[config.mk]
export PLATFORM = asap7
export DESIGN_NAME = alu_seq16
export DESIGN_NICKNAME = d
export VERILOG_FILES = /design/src/rtl/alu_seq16.sv
export SDC_FILE = /design/constraint.sdc
export NUM_CORES = 1
export LEC_CHECK = 0
export BUFFER_PORTS_ARGS = -buffer_cell BUFx2_ASAP7_75t_R
export CORE_UTILIZATION = 30
export CORNER = TC
export DETAILED_ROUTE_END_ITERATION = 10
export MAX_ROUTING_LAYER = M5
export PLACE_DENSITY = 0.56
export SETUP_SLACK_MARGIN = 2.0
export SYNTH_ARGS = -nofsm -noshare
export SYNTH_HDL_FRONTEND = slang
export SYNTH_SLANG_ARGS = --single-unit
export TNS_END_PERCENT = 10
[constraint.sdc]
# times in ps, capacitances in fF
create_clock -name clk -period 590 [get_ports clk]
set_clock_uncertainty 15 [all_clocks]
set_input_delay 29.5 -clock clk [delete_from_list [all_inputs] [get_ports clk]]
set_output_delay 29.5 -clock clk [all_outputs]
set_load 0.5 [all_outputs]
[src/rtl/alu_seq16.sv]
// Multi-cycle sequencer for the shared 8-bit ALU: runs 8/16-bit commands one byte per
// cycle, chains carry/borrow between passes and owns the architectural flag register F.
module alu_seq16 #(
  parameter logic [7:0] RESET_FLAGS = 8'h00
) (
  input  logic        clk,
  input  logic        reset,
  input  logic        start,
  input  logic [2:0]  cmd,
  input  logic [3:0]  op8,
  input  logic [15:0] opA,
  input  logic [15:0] opB,
  input  logic        flagsLoad,
  input  logic [7:0]  flagsIn,
  output logic        ready,
  output logic        busy,
  output logic        done,
  output logic [15:0] result,
  output logic [7:0]  flags,
  output logic [7:0]  aluA,
  output logic [7:0]  aluB,
  output logic [3:0]  aluOp,
  output logic        aluCin,
  input  logic [7:0]  aluRes,
  input  logic [7:0]  aluFlags
);

  typedef enum logic [1:0] {S_IDLE, S_LO, S_HI, S_DONE} state_t;

  localparam logic [2:0] CMD_OP8   = 3'd0;
  localparam logic [2:0] CMD_ADD16 = 3'd1;
  localparam logic [2:0] CMD_SUB16 = 3'd2;
  localparam logic [2:0] CMD_INC16 = 3'd3;
  localparam logic [2:0] CMD_DEC16 = 3'd4;

  localparam logic [3:0] OP_ADD = 4'b0000;
  localparam logic [3:0] OP_ADC = 4'b0001;
  localparam logic [3:0] OP_SUB = 4'b0010;
  localparam logic [3:0] OP_SBC = 4'b0011;

  localparam logic [7:0] FLAGS_RST = {RESET_FLAGS[7:4], 4'h0};

  state_t      state_q, state_d;
  logic [2:0]  cmd_q, cmd_d;
  logic [3:0]  op8_q, op8_d;
  logic [15:0] a_q, a_d, b_q, b_d;
  logic [15:0] result_q, result_d;
  logic [7:0]  flags_q, flags_d;
  logic        carry_q, carry_d;

  logic        accept;
  logic        is_step;   // INC16/DEC16 use a constant step instead of opB
  logic        is_sub;

  assign accept  = start && !flagsLoad;
  assign is_step = (cmd_q == CMD_INC16) || (cmd_q == CMD_DEC16);
  assign is_sub  = (cmd_q == CMD_SUB16) || (cmd_q == CMD_DEC16);

  // NOTE: sequential state uses non-blocking assignments so every register samples
  // pre-edge values, independent of process ordering.
  always_ff @(posedge clk or posedge reset) begin
    if (reset) state_q <= S_IDLE;
    else       state_q <= state_d;
  end

  always_comb begin
    // NOTE: default assignment first so no path through the case leaves state_d
    // unassigned, which would otherwise infer a latch.
    state_d = state_q;
    unique case (state_q)
      S_IDLE: if (accept) state_d = (cmd > CMD_DEC16) ? S_DONE : S_LO;
      S_LO:   state_d = (cmd_q == CMD_OP8) ? S_DONE : S_HI;
      S_HI:   state_d = S_DONE;
      S_DONE: state_d = S_IDLE;
      default: state_d = S_IDLE;
    endcase
  end

  always_comb begin
    ready  = (state_q == S_IDLE);
    busy   = (state_q == S_LO) || (state_q == S_HI);
    done   = (state_q == S_DONE);
    aluA   = 8'h00;
    aluB   = 8'h00;
    aluOp  = OP_ADD;
    aluCin = 1'b0;
    unique case (state_q)
      S_LO: begin
        aluA = a_q[7:0];
        aluB = is_step ? 8'h01 : b_q[7:0];
        if (cmd_q == CMD_OP8) begin
          aluOp  = op8_q;
          aluCin = flags_q[4];
        end else begin
          aluOp  = is_sub ? OP_SUB : OP_ADD;
        end
      end
      S_HI: begin
        aluA   = a_q[15:8];
        aluB   = is_step ? 8'h00 : b_q[15:8];
        aluOp  = is_sub ? OP_SBC : OP_ADC;
        aluCin = carry_q;
      end
      default: ;
    endcase
  end

  always_comb begin
    cmd_d    = cmd_q;
    op8_d    = op8_q;
    a_d      = a_q;
    b_d      = b_q;
    result_d = result_q;
    flags_d  = flags_q;
    carry_d  = carry_q;
    unique case (state_q)
      S_IDLE: begin
        if (flagsLoad) begin
          flags_d = {flagsIn[7:4], 4'h0};
        end else if (start) begin
          cmd_d = cmd;
          op8_d = op8;
          a_d   = opA;
          b_d   = opB;
          if (cmd > CMD_DEC16) result_d = 16'h0000;
        end
      end
      S_LO: begin
        result_d[7:0] = aluRes;
        carry_d       = aluFlags[4];
        if (cmd_q == CMD_OP8) begin
          result_d[15:8] = 8'h00;
          flags_d        = {aluFlags[7:4], 4'h0};
        end
      end
      S_HI: begin
        result_d[15:8] = aluRes;
        // ADD16 keeps the old Z; SUB16 derives Z from the whole 16-bit difference
        if (cmd_q == CMD_ADD16)
          flags_d = {flags_q[7], 1'b0, aluFlags[5:4], 4'h0};
        else if (cmd_q == CMD_SUB16)
          flags_d = {({aluRes, result_q[7:0]} == 16'h0000), 1'b1, aluFlags[5:4], 4'h0};
      end
      default: ;
    endcase
  end

  always_ff @(posedge clk or posedge reset) begin
    if (reset) begin
      cmd_q    <= 3'd0;
      op8_q    <= 4'd0;
      a_q      <= 16'h0000;
      b_q      <= 16'h0000;
      result_q <= 16'h0000;
      flags_q  <= FLAGS_RST;
      carry_q  <= 1'b0;
    end else begin
      cmd_q    <= cmd_d;
      op8_q    <= op8_d;
      a_q      <= a_d;
      b_q      <= b_d;
      result_q <= result_d;
      flags_q  <= flags_d;
      carry_q  <= carry_d;
    end
  end

  assign result = result_q;
  assign flags  = flags_q;

endmodule
### Yosys cells after proc, flatten, opt, wreduce, memory -nomap -nowiden

Cells that the tools add are included.

* register bits: 66
* input bits: 67
* output and inout port bits: 48
* logic and storage cells: 68

* $lt $le $gt $ge: 1
* equal/unequal tests: 16
* muxes and demuxes: 25
* bitwise logic cells: 1
* reduce and logical (&&, ||, !) cells: 15

Operators with widths (count)
* two-way mux 8 bit: 7
* two-way mux 16 bit: 3
* one-hot mux 8 bit (2 select lines): 3
* one-hot mux 8 bit (3 select lines): 2
* logical NOT 16 bit: 1
* != test 2 bit (second input constant): 5
* AND reduction 5 bit: 2
* two-way mux 2 bit: 4
* one-hot mux 2 bit (4 select lines): 1
* one-hot mux 4 bit (2 select lines): 1
* AND reduction 4 bit: 2
* == test 3 x 2 -> 1 bit (second input constant): 2
* != test 2 x 1 -> 1 bit (second input constant): 3
* == test 2 bit (second input constant): 2
* two-way mux 4 bit: 1
* == test 3 x 1 -> 1 bit (second input constant): 1
* == test 3 bit (second input constant): 1
* greater-than comparator 3 bit (second input constant): 1
* logical NOT 3 bit: 1
* logical OR 1 bit: 3
* != test 3 x 1 -> 1 bit (second input constant): 1
* AND reduction 3 bit: 1
* nonzero test 3 bit: 1
* == test 2 x 1 -> 1 bit (second input constant): 1
* 7 further kinds: 8

### Longest topological paths before layout

Gate-level depths: netlist of the first run.

* depth in word-level cells: 5
* mapped depth: 7
* gate-level depth less buffers: 5

### Worst setup path after synthesis of the first run

OpenSTA, ideal clock, no wires.

* path kind: reg2out
* start: reg cmd_q[2]
* end: out aluB[1]
* arrival: 207.1 ps
* data required time: 545.5 ps
* setup slack: 338.4 ps
* stages on the path, launching flop included: 6
* buffers on the path: 0
* cell sequence: DFFASRHQNx1 -> INVx1 -> OR3x1 -> OA21x2 -> NAND2x1 -> OAI22x1

* cells in the longest elaborated chain, start to end: 4
* elaborated cells between the ends (all ways): 6
* classes of those cells: eq/ne: 2; mux: 3; reduce/logical: 1

Ends and longest elaborated chain
* start, declared: line 44 `logic [2:0] cmd_q, cmd_d;`
* start signal, assigned: line 158 `cmd_q <= cmd_d;`
* == test 3 x 2 -> 1 bit or == test 3 bit (tied branches): line 56 `assign is_step = (cmd_q == CMD_INC16) || (cmd_q == CMD_DEC16);`
* logical OR 1 bit *: line 56
* two-way mux 8 bit (on tied branches): line 100, 90
* one-hot mux 8 bit (2 select lines) *: line 87 `unique case (state_q)`
* end, declared: line 21 `output logic [7:0] aluB,`

Every way passes the cells marked *; elsewhere a longest branch is shown, timed or not.

### Worst setup path in the final report of the first run

* start: reg state_q[0]
* end: out aluB[0]

* cells in the longest elaborated chain, start to end: 2
* elaborated cells between the ends (all ways): 3
* classes of those cells: eq/ne: 2; mux: 1

Ends and longest elaborated chain
* start, declared: line 43 `state_t state_q, state_d;`
* start signal, assigned: line 63 `else state_q <= state_d;`
* == test 2 bit or == test 2 x 1 -> 1 bit (tied branches): line 87
* one-hot mux 8 bit (2 select lines) *: line 87

Marked as above.

==> key figures, run 1 <==
Timing
  • Hold Fails Final Rpt: 0
  • Tightest Pin Transition: 262 ps
  • Slew Viols, Final: 0
  • FMAX: 2.18 GHz
  • Max-slew headroom: 18.0%
  • Fin crit share: 77.8%
  • Setup violations, final: 0
  • Final setup TNS: 0 ps
  • RSZ-0062 raised after global routing: false
  • Min cycle time layout: 459 ps

Global route
  • Vias in the first global route: 3750
  • Maximum number of pins on one net before global-route repair: 79
  • Grt ovf: 0
  • First-pass GRT wire length: 1800 um
  • Total track usage: 8.82%

Cells and area
  • Layout Nets: 622
  • Design area: 65.8 um2
  • Final non-filler cell total: 650
  • Antenna diode count: 0
  • Syn-to-layout area delta: 42.5%
  • Share of post-route cells with drive strength above 1: 51.8%

Critical path
  • CP Cell Sequence: INVx3 -> NAND2x1 -> AO21x1 -> OAI21x1 -> BUFx2
  • CP endpoint kind: output pin
  • Largest delay share family, worst path: flip-flops
  • Kind of critical path: flip-flop to output pin
  • Reg2Reg Launch Point: state_q[0]$_DFFE_PP0P_
  • Instance count on the critical path: 5
  • Crit path launch type: flip-flop
  • Crit path from: state_q[0]$_DFFE_PP0P_
  • CP max stage cell: DFFASRHQNx1
  • WP data arrival: 415 ps
  • Max FO, Critical Path: 19
  • Worst r2r dst: op8_q[0]$_DFFE_PP0P_
  • Critical Path End: aluB[0]
  • Crit-path max cell delay: 128 ps
  • Reg2Reg Setup Slack: 181 ps
  • Required time of the critical path: 546 ps
  • CP bufs+invs: 2
  • FF-to-FF path depth: 4

Floorplan
  • Die H: 14.4 um
  • Initial Util: 30.7%
  • Io pins: 115
  • Die area: 207 um2
  • Rows: 45
  • Die W: 14.4 um
  • Core area: 150 um2

Drt
  • Routed Antenna Nets: 0
  • DR DRC count: 0
  • 1st-pass router iterations: 4
  • Routed WL: 1110 um
  • DRT iter0 DRCs: 59
  • Vias: 3809
  • WL/cell: 1.71 um
  • Average vias per placed instance: 5.86

Placement
  • DP Wirelength: 754 um
  • RD Place Congestion: 0.597
  • Area after DPL: 56.6 um2
  • DP Cell Count: 530
  • Port-buffer cells: 102

Clock tree
  • CTS buffer count: 9
  • # clock sinks: 62
  • Max Root-Sink Buffers: 2
  • Clk Latency, worst-skew pair: 62 ps
  • CTS root buf: BUFx4
  • Reg clk slew, reported paths: 24 ps
  • CTS tree: built
  • H-Tree Depth: 3
  • CTS resizes: 0

Synthesis
  • Syn_area_per_cell: 0.157 um2
  • Cell Area, Synth: 46.2 um2
  • Warnings, synthesis: 1
  • Synth Instances: 294
  • #FFs+latches synth: 62
  • Number of library cell types mapped by synthesis: 31
  • Sequential share of the synthesized area: 50.9%

Worst hold path
  • Hold crit path type: input pin to flip-flop

Run status
  • Outcome: finished, final reports clean

Power and ir drop
  • Leak: 43.8 nW
  • Cell area power density: 10800 nW/um2
  • Peak supply drop: 1960 uV

Run
  • MaxCap Viol Count: 0
==> placed cells by master, fill, tap and decap left out, types with 2 or more instances in the layout <==
cell and count:
BUFx2 208, DFFASRHQNx1 62, TIEHIx1 62, NAND2x1 47
OA21x2 46, INVx1 27, AO32x1 18, OAI22x1 16
AO21x1 10, BUFx4 9, NOR2x1 7, AND2x2 6
TIELOx1 4, NAND2x2 3, AND3x1 3, OR3x1 3
OA211x2 3, OAI21x1 3, BUFx3 3, INVx2 2
INVx3 2, AND4x1 2, OA22x2 2, OR4x1 2
INVx4 2
==> worst reg2reg max path, stage by stage (launching register included) <==
cell and delay [ps]:
DFFASRHQNx1 124, NAND2x2 47, OR3x1 24, BUFx3 91, OA21x2 91
==> flip-flops by register name (all words and copies together), names as in the netlist <==
name     count
a_q         16
b_q         16
result      16
flags        4
op8_q        4
cmd_q        3
state_q      2
carry_q      1
==> logic make-up (layout without fill, tap and decap cells) <==
family	after synthesis	after routing	synth area share, %
XOR/XNOR	1	1	0.347
AO/OA/AOI/OAI	101	101	24.7
other	2	66	0.190
flip-flops	62	62	50.9
AND/OR/NAND/NOR	75	75	15.0
buffers and inverters	53	255	8.84
==> per-layer routing <==
| metal | GRT usage [%] | wire length (um) | vias up |
|---|---|---|---|
| M6 | - | 0 | 0 |
| M4 | 2.31 | 89 | 78 |
| M3 | 12.7 | 510 | 227 |
| M5 | 3.38 | 72 | 0 |
| M2 | 15.0 | 442 | 2039 |
| M1 | - | - | 1465 |
| M7 | - | 0 | - |
==> report_power, final <==
part / internal, mW / leakage (nW) / total, mW / switching (mW)
combinational: 0.190 / 30.5 / 0.342 / 0.152
sequential: 0.220 / 11.3 / 0.278 / 0.0585
clock: 0.0412 / 1.95 / 0.0900 / 0.0488
total: 0.452 / 43.8 / 0.711 / 0.259
==> area by class of cell <==
class / count / area, um2
fillers: 820 / 84.5
flip-flops and latches: 62 / 23.5
multi-input cells: 177 / 18.5
repair buffers: 209 / 15.3
tie cells: 66 / 2.89
well taps: 90 / 2.62
inverters: 30 / 1.37
clock buffers: 12 / 1.27
clock inverters: 4 / 0.365
==> what timing repair did <==
action                     4_1_cts  5_1_grt
hold endpoints to repair        61        2
hold buffers                   102        2
setup endpoints to repair        0        0
setup buffers                    0        0
==> synth_stat cells <==
cell type	n	area, um2
OA22x2	2	0.292
AND3x4	1	0.204
NAND2x1	47	4.11
AOI21x1	1	0.117
INVx2	1	0.0583
AO21x1	10	0.875
INVx3	1	0.0729
AO22x1	1	0.131
XOR2x2	1	0.160
BUFx12f	3	0.787
OA211x2	3	0.350
INVx1	28	1.22
AND4x1	2	0.204
OAI22x1	16	2.33
DFFASRHQNx1	62	23.5
BUFx6f	6	0.875
BUFx3	3	0.262
AND2x2	6	0.525
AO32x1	18	2.10
OR4x1	2	0.204
BUFx2	11	0.802
OR3x1	3	0.262
OA21x2	46	4.69
NOR2x1	7	0.612
TIEHIx1	1	0.0437
AND5x1	1	0.117
OAI21x1	3	0.350
AND3x1	3	0.262
TIELOx1	1	0.0437
NAND2x2	3	0.437
AO221x1	1	0.146
==> worst min path at each step <==
stage                      startpoint                    to  slack (ps)  cells past startpoint
after floorplan           aluFlags[4]   carry_q$_DFFE_PP0P_          25                      1
after global placement         opA[2]    a_q[2]$_DFFE_PP0P_          42                      2
after detailed placement      opB[15]   b_q[15]$_DFFE_PP0P_          42                      2
after CTS                  flagsIn[6]  flags[6]$_DFFE_PP0P_           1                      3
after global routing          opB[12]   b_q[12]$_DFFE_PP0P_         0.4                      4
final                         opA[11]   a_q[11]$_DFFE_PP0P_           5                      4
==> through the flow <==
step                worst slack, ps  utilization [%]  hold slack (ps)  total power [mW]
global route                    111             43.8            0.376             0.742
detailed placement              197             37.7             41.9             0.613
floorplan                       338                -             25.2             0.534
CTS                             126             43.7             1.50             0.716
global placement                197             37.7             41.8             0.611
finish                          131             43.8             5.39             0.711
No activity file was read; power rests on OpenSTA's default activity.
==> run 2: changes to the inputs <==
--- a/config.mk
+++ b/config.mk
@@ -5,12 +5,13 @@
 export SDC_FILE = /design/constraint.sdc
 export NUM_CORES = 1
 export LEC_CHECK = 0
+export ABC_AREA = 1
 export BUFFER_PORTS_ARGS = -buffer_cell BUFx2_ASAP7_75t_R
 export CORE_UTILIZATION = 30
 export CORNER = TC
 export DETAILED_ROUTE_END_ITERATION = 10
 export MAX_ROUTING_LAYER = M5
-export PLACE_DENSITY = 0.56
+export PLACE_DENSITY = 0.57
 export SETUP_SLACK_MARGIN = 2.0
 export SYNTH_ARGS = -nofsm -noshare
 export SYNTH_HDL_FRONTEND = slang
==> constraint.sdc (replaced) <==
# times in ps, capacitances in fF
create_clock -name clk -period 390 [get_ports clk]
set_clock_uncertainty 15 [all_clocks]
set_input_delay 19.5 -clock clk [delete_from_list [all_inputs] [get_ports clk]]
set_output_delay 19.5 -clock clk [all_outputs]
set_load 0.5 [all_outputs]
==> key figures, run 2 <==
Critical path
  • Kind of critical path: flip-flop to output pin
  • Worst r2r dst: a_q[13]$_DFFE_PP0P_
  • Crit path from: state_q[1]$_DFFE_PP0P_
  • Max FO, Critical Path: 22 (+3)
  • Critical Path End: aluOp[3]
  • WP data arrival: 326 ps (-89 ps)
  • FF-to-FF path depth: 7 (+3)
  • Reg2Reg Launch Point: state_q[0]$_DFFE_PP0P_
  • CP endpoint kind: output pin
  • Reg2Reg Setup Slack: 54 ps (-128 ps)
  • Crit path launch type: flip-flop
  • Required time of the critical path: 356 ps (-190 ps)

Clock tree
  • # clock sinks: 62 (unchanged)
  • H-Tree Depth: 3 (unchanged)
  • Reg clk slew, reported paths: 21 ps (-2 ps)
  • Max Root-Sink Buffers: 2 (unchanged)
  • CTS buffer count: 9 (unchanged)
  • CTS tree: built
  • CTS root buf: BUFx4
  • Clk Latency, worst-skew pair: 63 ps (about the same)

Cells and area
  • Antenna diode count: 0 (unchanged)
  • Commonest non-fill, non-tap cells in the layout: BUFx2 (262), NAND2x1 (63), DFFASRHQNx1 (62), TIEHIx1 (62), INVx1 (44)
  • Layout Nets: 733 (+18%)
  • Syn-to-layout area delta: 49.6%
  • Share of post-route cells with drive strength above 1: 51.1% (-0.67 points)
  • Final core occ: 45.8% (+2.0 points)
  • Leading cell type in the layout, fill and taps excluded: BUFx2

Timing
  • Fin crit share: 92.5%
  • Min cycle time layout: 361 ps
  • Worst Setup Slack, final: 29.4 ps (-101 ps)
  • Min Hold Slack: 2.26 ps (-3.12 ps)
  • Hold Fails Final Rpt: 0 (unchanged)
  • Slew Viols, Final: 0 (unchanged)
  • RSZ-0062 raised after global routing: false
  • Final setup TNS: 0 ps (unchanged)
  • Max-slew headroom: 39.4% (+21 points)
  • Tightest Pin Transition: 194 ps (-68.5 ps)
  • FMAX: 2.77 GHz
  • Setup violations, final: 0 (unchanged)

Floorplan
  • Io pins: 115 (unchanged)
  • Die H: 14.9 um (+3.3%)
  • Initial Util: 30.6% (-0.11 points)
  • Die W: 14.9 um (+3.3%)
  • Rows: 47 (+4.4%)
  • Die area: 221 um2 (+6.6%)
  • Core area: 162 um2 (+8.1%)

Drt
  • Vias: 4164 (+9.3%)
  • Average vias per placed instance: 5.44 (-7.1%)
  • DRT iter0 DRCs: 69 (+17%)
  • M4 routed WL: 96 um (+7.9%)
  • Wire length on M3: 558 um (+9.4%)
  • WL/cell: 1.52 um (-12%)
  • DR DRC count: 0 (unchanged)
  • Wl on M2: 449 um (+1.6%)
  • Routed Antenna Nets: 0 (unchanged)
  • Routed WL: 1160 um (+4.1%)
  • 1st-pass router iterations: 4 (unchanged)

Placement
  • DP Wirelength: 792 um (+5.1%)
  • RD Place Congestion: 0.583 (-2.3%)
  • Place WS: 64.2 ps (-132 ps)
  • Port-buffer cells: 102 (unchanged)

Power and ir drop
  • Power, Total: 1.20 mW (+68%)
  • Cell area power density: 16100 nW/um2 (+49%)
  • Leak: 52.0 nW (+19%)
  • Peak supply drop: 3720 uV (+90%)

Synthesis
  • Synth top area cells: DFFASRHQNx1 (47%), NAND2x1 (11%), OA21x2 (8.2%)
  • Asr flop ratio synth: 100% (unchanged)
  • Synth Instances: 340 (+16%)
  • Number of library cell types mapped by synthesis: 28 (-9.7%)
  • Warnings, synthesis: 1 (unchanged)
  • Commonest cells post-synth: NAND2x1 (63), DFFASRHQNx1 (62), INVx1 (45)
  • Top-count cell post-synth: NAND2x1
  • Synth area leader: DFFASRHQNx1
  • Yosys top cell area share: 47.3% (-3.6 points)
  • Top FF cell, synth: DFFASRHQNx1
  • Sequential share of the synthesized area: 47.3% (-3.6 points)
  • Cell Area, Synth: 49.7 um2 (+7.7%)
  • Syn_area_per_cell: 0.146 um2 (-6.9%)
  • #FFs+latches synth: 62 (unchanged)

Run
  • MaxCap Viol Count: 0 (unchanged)

Worst hold path
  • Hold crit path type: input pin to flip-flop

Global route
  • Maximum number of pins on one net before global-route repair: 63 (-20%)
  • Total track usage: 8.53% (-0.28 points)
  • Grt ovf: 0 (unchanged)
  • First-pass GRT wire length: 1870 um (+3.8%)
  • Vias in the first global route: 4031 (+7.5%)

Run status
  • Outcome: finished, final reports clean
run 2: cell types whose count changed in the layout (fill, tap and decap cells not counted), moves of 4 or more:
cell and delta:
NAND2x1 +16, OAI22x1 -7, OA21x2 -6, BUFx2 +54, BUFx3 +4, INVx4 +4
INVx1 +17, NOR2x2 +5, OAI21x1 +22, AO22x1 +4, NOR2x1 +24, AND2x2 -4
AO32x1 -17
run 2: area by class of cell:
type | instances | area [um2]
multi-input combinational | 207 | 21.1
clock buffer | 13 | 1.71
sequential | 62 | 23.5
fill | 861 | 88.0
tie | 66 | 2.89
tap | 94 | 2.74
inverter | 50 | 2.38
timing repair buffer | 270 | 19.9
clock inverter | 3 | 0.262
run 2: worst min path at each step:
stage	startpoint	endpoint	slack, ps	cells after the start
6_report	aluRes[0]	result[0]$_DFFE_PP0P_	2	5
5_1_grt	aluRes[3]	result[11]$_DFFE_PP0P_	0.02	5
4_1_cts	aluRes[6]	result[6]$_DFFE_PP0P_	-35	3
3_5_place_dp	flagsIn[5]	flags[5]$_DFFE_PP0P_	31	3
3_3_place_gp	flagsIn[5]	flags[5]$_DFFE_PP0P_	31	3
2_1_floorplan	aluRes[0]	result[0]$_DFFE_PP0P_	12	2
run 2: layer usage:
metal,vias up,global-route usage [%],part of all wire (%)
M3,204,12.8,48
M5,0,3.06,4.8
M2,2237,13.8,39
M7,-,-,0
M1,1660,-,-
M6,0,-,0
M4,63,2.57,8.3
run 2: power breakdown:
part | leakage [nW] | internal, mW | switching, mW
Sequential | 11.2 | 0.316 | 0.0800
Combinational | 38.3 | 0.337 | 0.304
Clock | 2.54 | 0.0854 | 0.0733
run 2: per-stage QoR:
step	instance area, um2	cells
after floorplan	52.5	404
after global placement	60.5	586
after detailed placement	60.5	586
after CTS	71.4	724
after global routing	74.4	765
final	74.4	765
run 2: cells by family after synthesis:
| family | after synthesis | synth area share (%) |
|---|---|---|
| compound gates | 97 | 21.7 |
| buf+inv | 69 | 10.2 |
| flops | 62 | 47.3 |
| other cells | 2 | 0.176 |
| simple gates | 110 | 20.6 |
run 2: repair_timing:
action / 4_1_cts / 5_1_grt
hold endpoints to repair: 96 / 34
resized for setup: 0 / 0
setup buffers: 1 / 2
pin swaps: 1 / 0
hold buffers: 121 / 39
setup endpoints to repair: 9 / 4
run 2: worst max-delay path, stage by stage, from the launching register on:
cell and delay (ps):
DFFASRHQNx1 79, INVx4 23, NOR2x2 18, INVx4 33, NOR2x2 28, INVx1 33
NOR2x1 19, BUFx2 22
==> run 3: changes to the inputs <==
--- a/config.mk
+++ b/config.mk
@@ -11,7 +11,7 @@
 export CORNER = TC
 export DETAILED_ROUTE_END_ITERATION = 10
 export MAX_ROUTING_LAYER = M5
-export PLACE_DENSITY = 0.57
+export PLACE_DENSITY = 0.55
 export SETUP_SLACK_MARGIN = 2.0
 export SYNTH_ARGS = -nofsm -noshare
 export SYNTH_HDL_FRONTEND = slang
==> constraint.sdc (replaced) <==
# times in ps, capacitances in fF
create_clock -name clk -period 370 [get_ports clk]
set_clock_uncertainty 15 [all_clocks]
set_input_delay 18.5 -clock clk [delete_from_list [all_inputs] [get_ports clk]]
set_output_delay 18.5 -clock clk [all_outputs]
set_load 0.5 [all_outputs]
==> key figures, run 3 (synthesis gave the netlist of run 2 again) <==
Clock tree
  • Max Root-Sink Buffers: 2 (unchanged)
  • CTS resizes: 0 (unchanged)
  • CTS root buf: BUFx4
  • CTS buffer count: 9 (unchanged)
  • CTS tree: built
  • Reg clk slew, reported paths: 21 ps (about the same)
  • Clk Latency, worst-skew pair: 61 ps (about the same)
  • H-Tree Depth: 3 (unchanged)
  • # clock sinks: 62 (unchanged)

Floorplan
  • Initial Util: 30.6% (unchanged)
  • Io pins: 115 (unchanged)
  • Core area: 162 um2 (unchanged)
  • Die H: 14.9 um (unchanged)
  • Die area: 221 um2 (unchanged)
  • Rows: 47 (unchanged)
  • Die W: 14.9 um (unchanged)

Critical path
  • Reg2Reg Setup Slack: 45 ps (-9 ps)
  • Worst r2r dst: a_q[5]$_DFFE_PP0P_
  • CP max stage cell: DFFASRHQNx1
  • FF-to-FF path depth: 7 (unchanged)
  • Required time of the critical path: 337 ps (-19 ps)
  • Crit-path max cell delay: 74 ps (-6 ps)
  • WP data arrival: 316 ps (-10 ps)
  • CP bufs+invs: 4 (unchanged)
  • Reg2Reg Launch Point: state_q[0]$_DFFE_PP0P_
  • CP endpoint kind: output pin
  • CP Cell Sequence: INVx4 -> NOR2x2 -> INVx4 -> NOR2x2 -> INVx1 -> NOR2x1 -> BUFx2
  • Max FO, Critical Path: 22 (unchanged)
  • Kind of critical path: flip-flop to output pin
  • Instance count on the critical path: 7 (unchanged)
  • Critical Path End: aluOp[2]
  • Crit path from: state_q[1]$_DFFE_PP0P_
  • Crit path launch type: flip-flop
  • Largest delay share family, worst path: buffers and inverters

Drt
  • DRT iter0 DRCs: 57 (-17%)
  • DR DRC count: 0 (unchanged)
  • WL/cell: 1.51 um (-0.47%)
  • 1st-pass router iterations: 3 (-1)
  • Vias: 4109 (-1.3%)
  • Routed Antenna Nets: 0 (unchanged)
  • Routed WL: 1150 um (-1.1%)
  • Average vias per placed instance: 5.41 (-0.67%)

Power and ir drop
  • Peak supply drop: 4380 uV (+18%)
  • Leak: 51.5 nW (-1.0%)
  • Power, Total: 1.25 mW (+4.3%)
  • Cell area power density: 16900 nW/um2 (+4.9%)

Global route
  • Grt ovf: 0 (unchanged)
  • Total track usage: 8.37% (-0.16 points)
  • First-pass GRT wire length: 1830 um (-1.9%)
  • Maximum number of pins on one net before global-route repair: 79 (+25%)
  • Vias in the first global route: 3939 (-2.3%)

Timing
  • Max-slew headroom: 38.2% (-1.2 points)
  • Slew Viols, Final: 0 (unchanged)
  • Min cycle time layout: 349 ps
  • RSZ-0062 raised after global routing: false
  • Tightest Pin Transition: 198 ps (+3.83 ps)
  • Setup violations, final: 0 (unchanged)
  • Hold Fails Final Rpt: 0 (unchanged)
  • Fin crit share: 94.4%
  • Final setup TNS: 0 ps (unchanged)
  • FMAX: 2.86 GHz

Cells and area
  • Layout Nets: 731 (-0.27%)
  • Leading cell type in the layout, fill and taps excluded: BUFx2
  • Syn-to-layout area delta: 48.8%
  • Commonest non-fill, non-tap cells in the layout: BUFx2 (261), NAND2x1 (63), DFFASRHQNx1 (62), TIEHIx1 (62), INVx1 (44)
  • Antenna diode count: 0 (unchanged)
  • Share of post-route cells with drive strength above 1: 50.8% (-0.37 points)

Worst hold path
  • Hold crit path type: input pin to flip-flop

Placement
  • Port-buffer cells: 102 (unchanged)
  • RD Place Congestion: 0.589 (+1.1%)
  • DP Wirelength: 774 um (-2.2%)

Run
  • MaxCap Viol Count: 0 (unchanged)

Run status
  • Outcome: finished, final reports clean
-- run 3: final cells by class --
class,instances,area [um2]
Fill cell,883,88.4
Sequential cell,62,23.5
Multi-Input combinational cell,207,21.1
Timing Repair Buffer,268,19.8
Tie cell,66,2.89
Tap cell,94,2.74
Inverter,50,2.38
Clock buffer,13,1.68
-- run 3: how the worst min path moves through the flow --
stage | from | to | slack, ps | cells after the start
after floorplan | aluRes[0] | result[0]$_DFFE_PP0P_ | 11 | 2
after global placement | flagsIn[5] | flags[5]$_DFFE_PP0P_ | 30 | 3
after detailed placement | aluFlags[4] | carry_q$_DFFE_PP0P_ | 30 | 2
after CTS | aluRes[0] | result[8]$_DFFE_PP0P_ | -35 | 3
after global routing | aluRes[1] | result[1]$_DFFE_PP0P_ | 0.9 | 5
final | flagsLoad | state_q[1]$_DFFE_PP0P_ | 2 | 5
-- run 3: worst min-delay path, delay by kind of cell --
| kind | cells | cell delay (ps) |
|---|---|---|
| AOI/OAI and AO/OA | 1 | 28 |
| and+or+nand+nor | 2 | 25 |
| buffers and inverters | 2 | 22 |
-- run 3: timing repair --
action                                  in CTS  in global routing
endpoints found under the hold margin       82                 29
endpoints found under the setup margin       4                  0
setup buffers                                3                  0
hold buffers                               121                 38
-- run 3: layer usage --
metal / GRT usage, % / vias to the layer above / wire length, um
M4: 1.85 / 60 / 67
M5: 2.88 / 0 / 50
M3: 12.8 / 185 / 575
M1: - / 1653 / -
M6: - / 0 / 0
M2: 13.9 / 2211 / 453
M7: - / - / 0
-- run 3: through the flow --
stage	std cells	area [um2]	hold slack (ps)	util, %	setup slack (ps)
6_report	760	74.0	1.89	45.6	20.7
5_1_grt	760	74.0	0.884	45.6	2.37
4_1_cts	722	71.2	-35.3	43.9	15.1
3_5_place_dp	585	60.5	30.4	37.2	51.3
3_3_place_gp	585	60.5	30.1	37.2	57.8
2_1_floorplan	404	52.5	10.7	-	111
-- run 3: report_power, final --
group	switching [mW]	internal, mW	total (mW)
logic	0.323	0.357	0.680
clock network	0.0675	0.0841	0.152
registers	0.0826	0.333	0.416
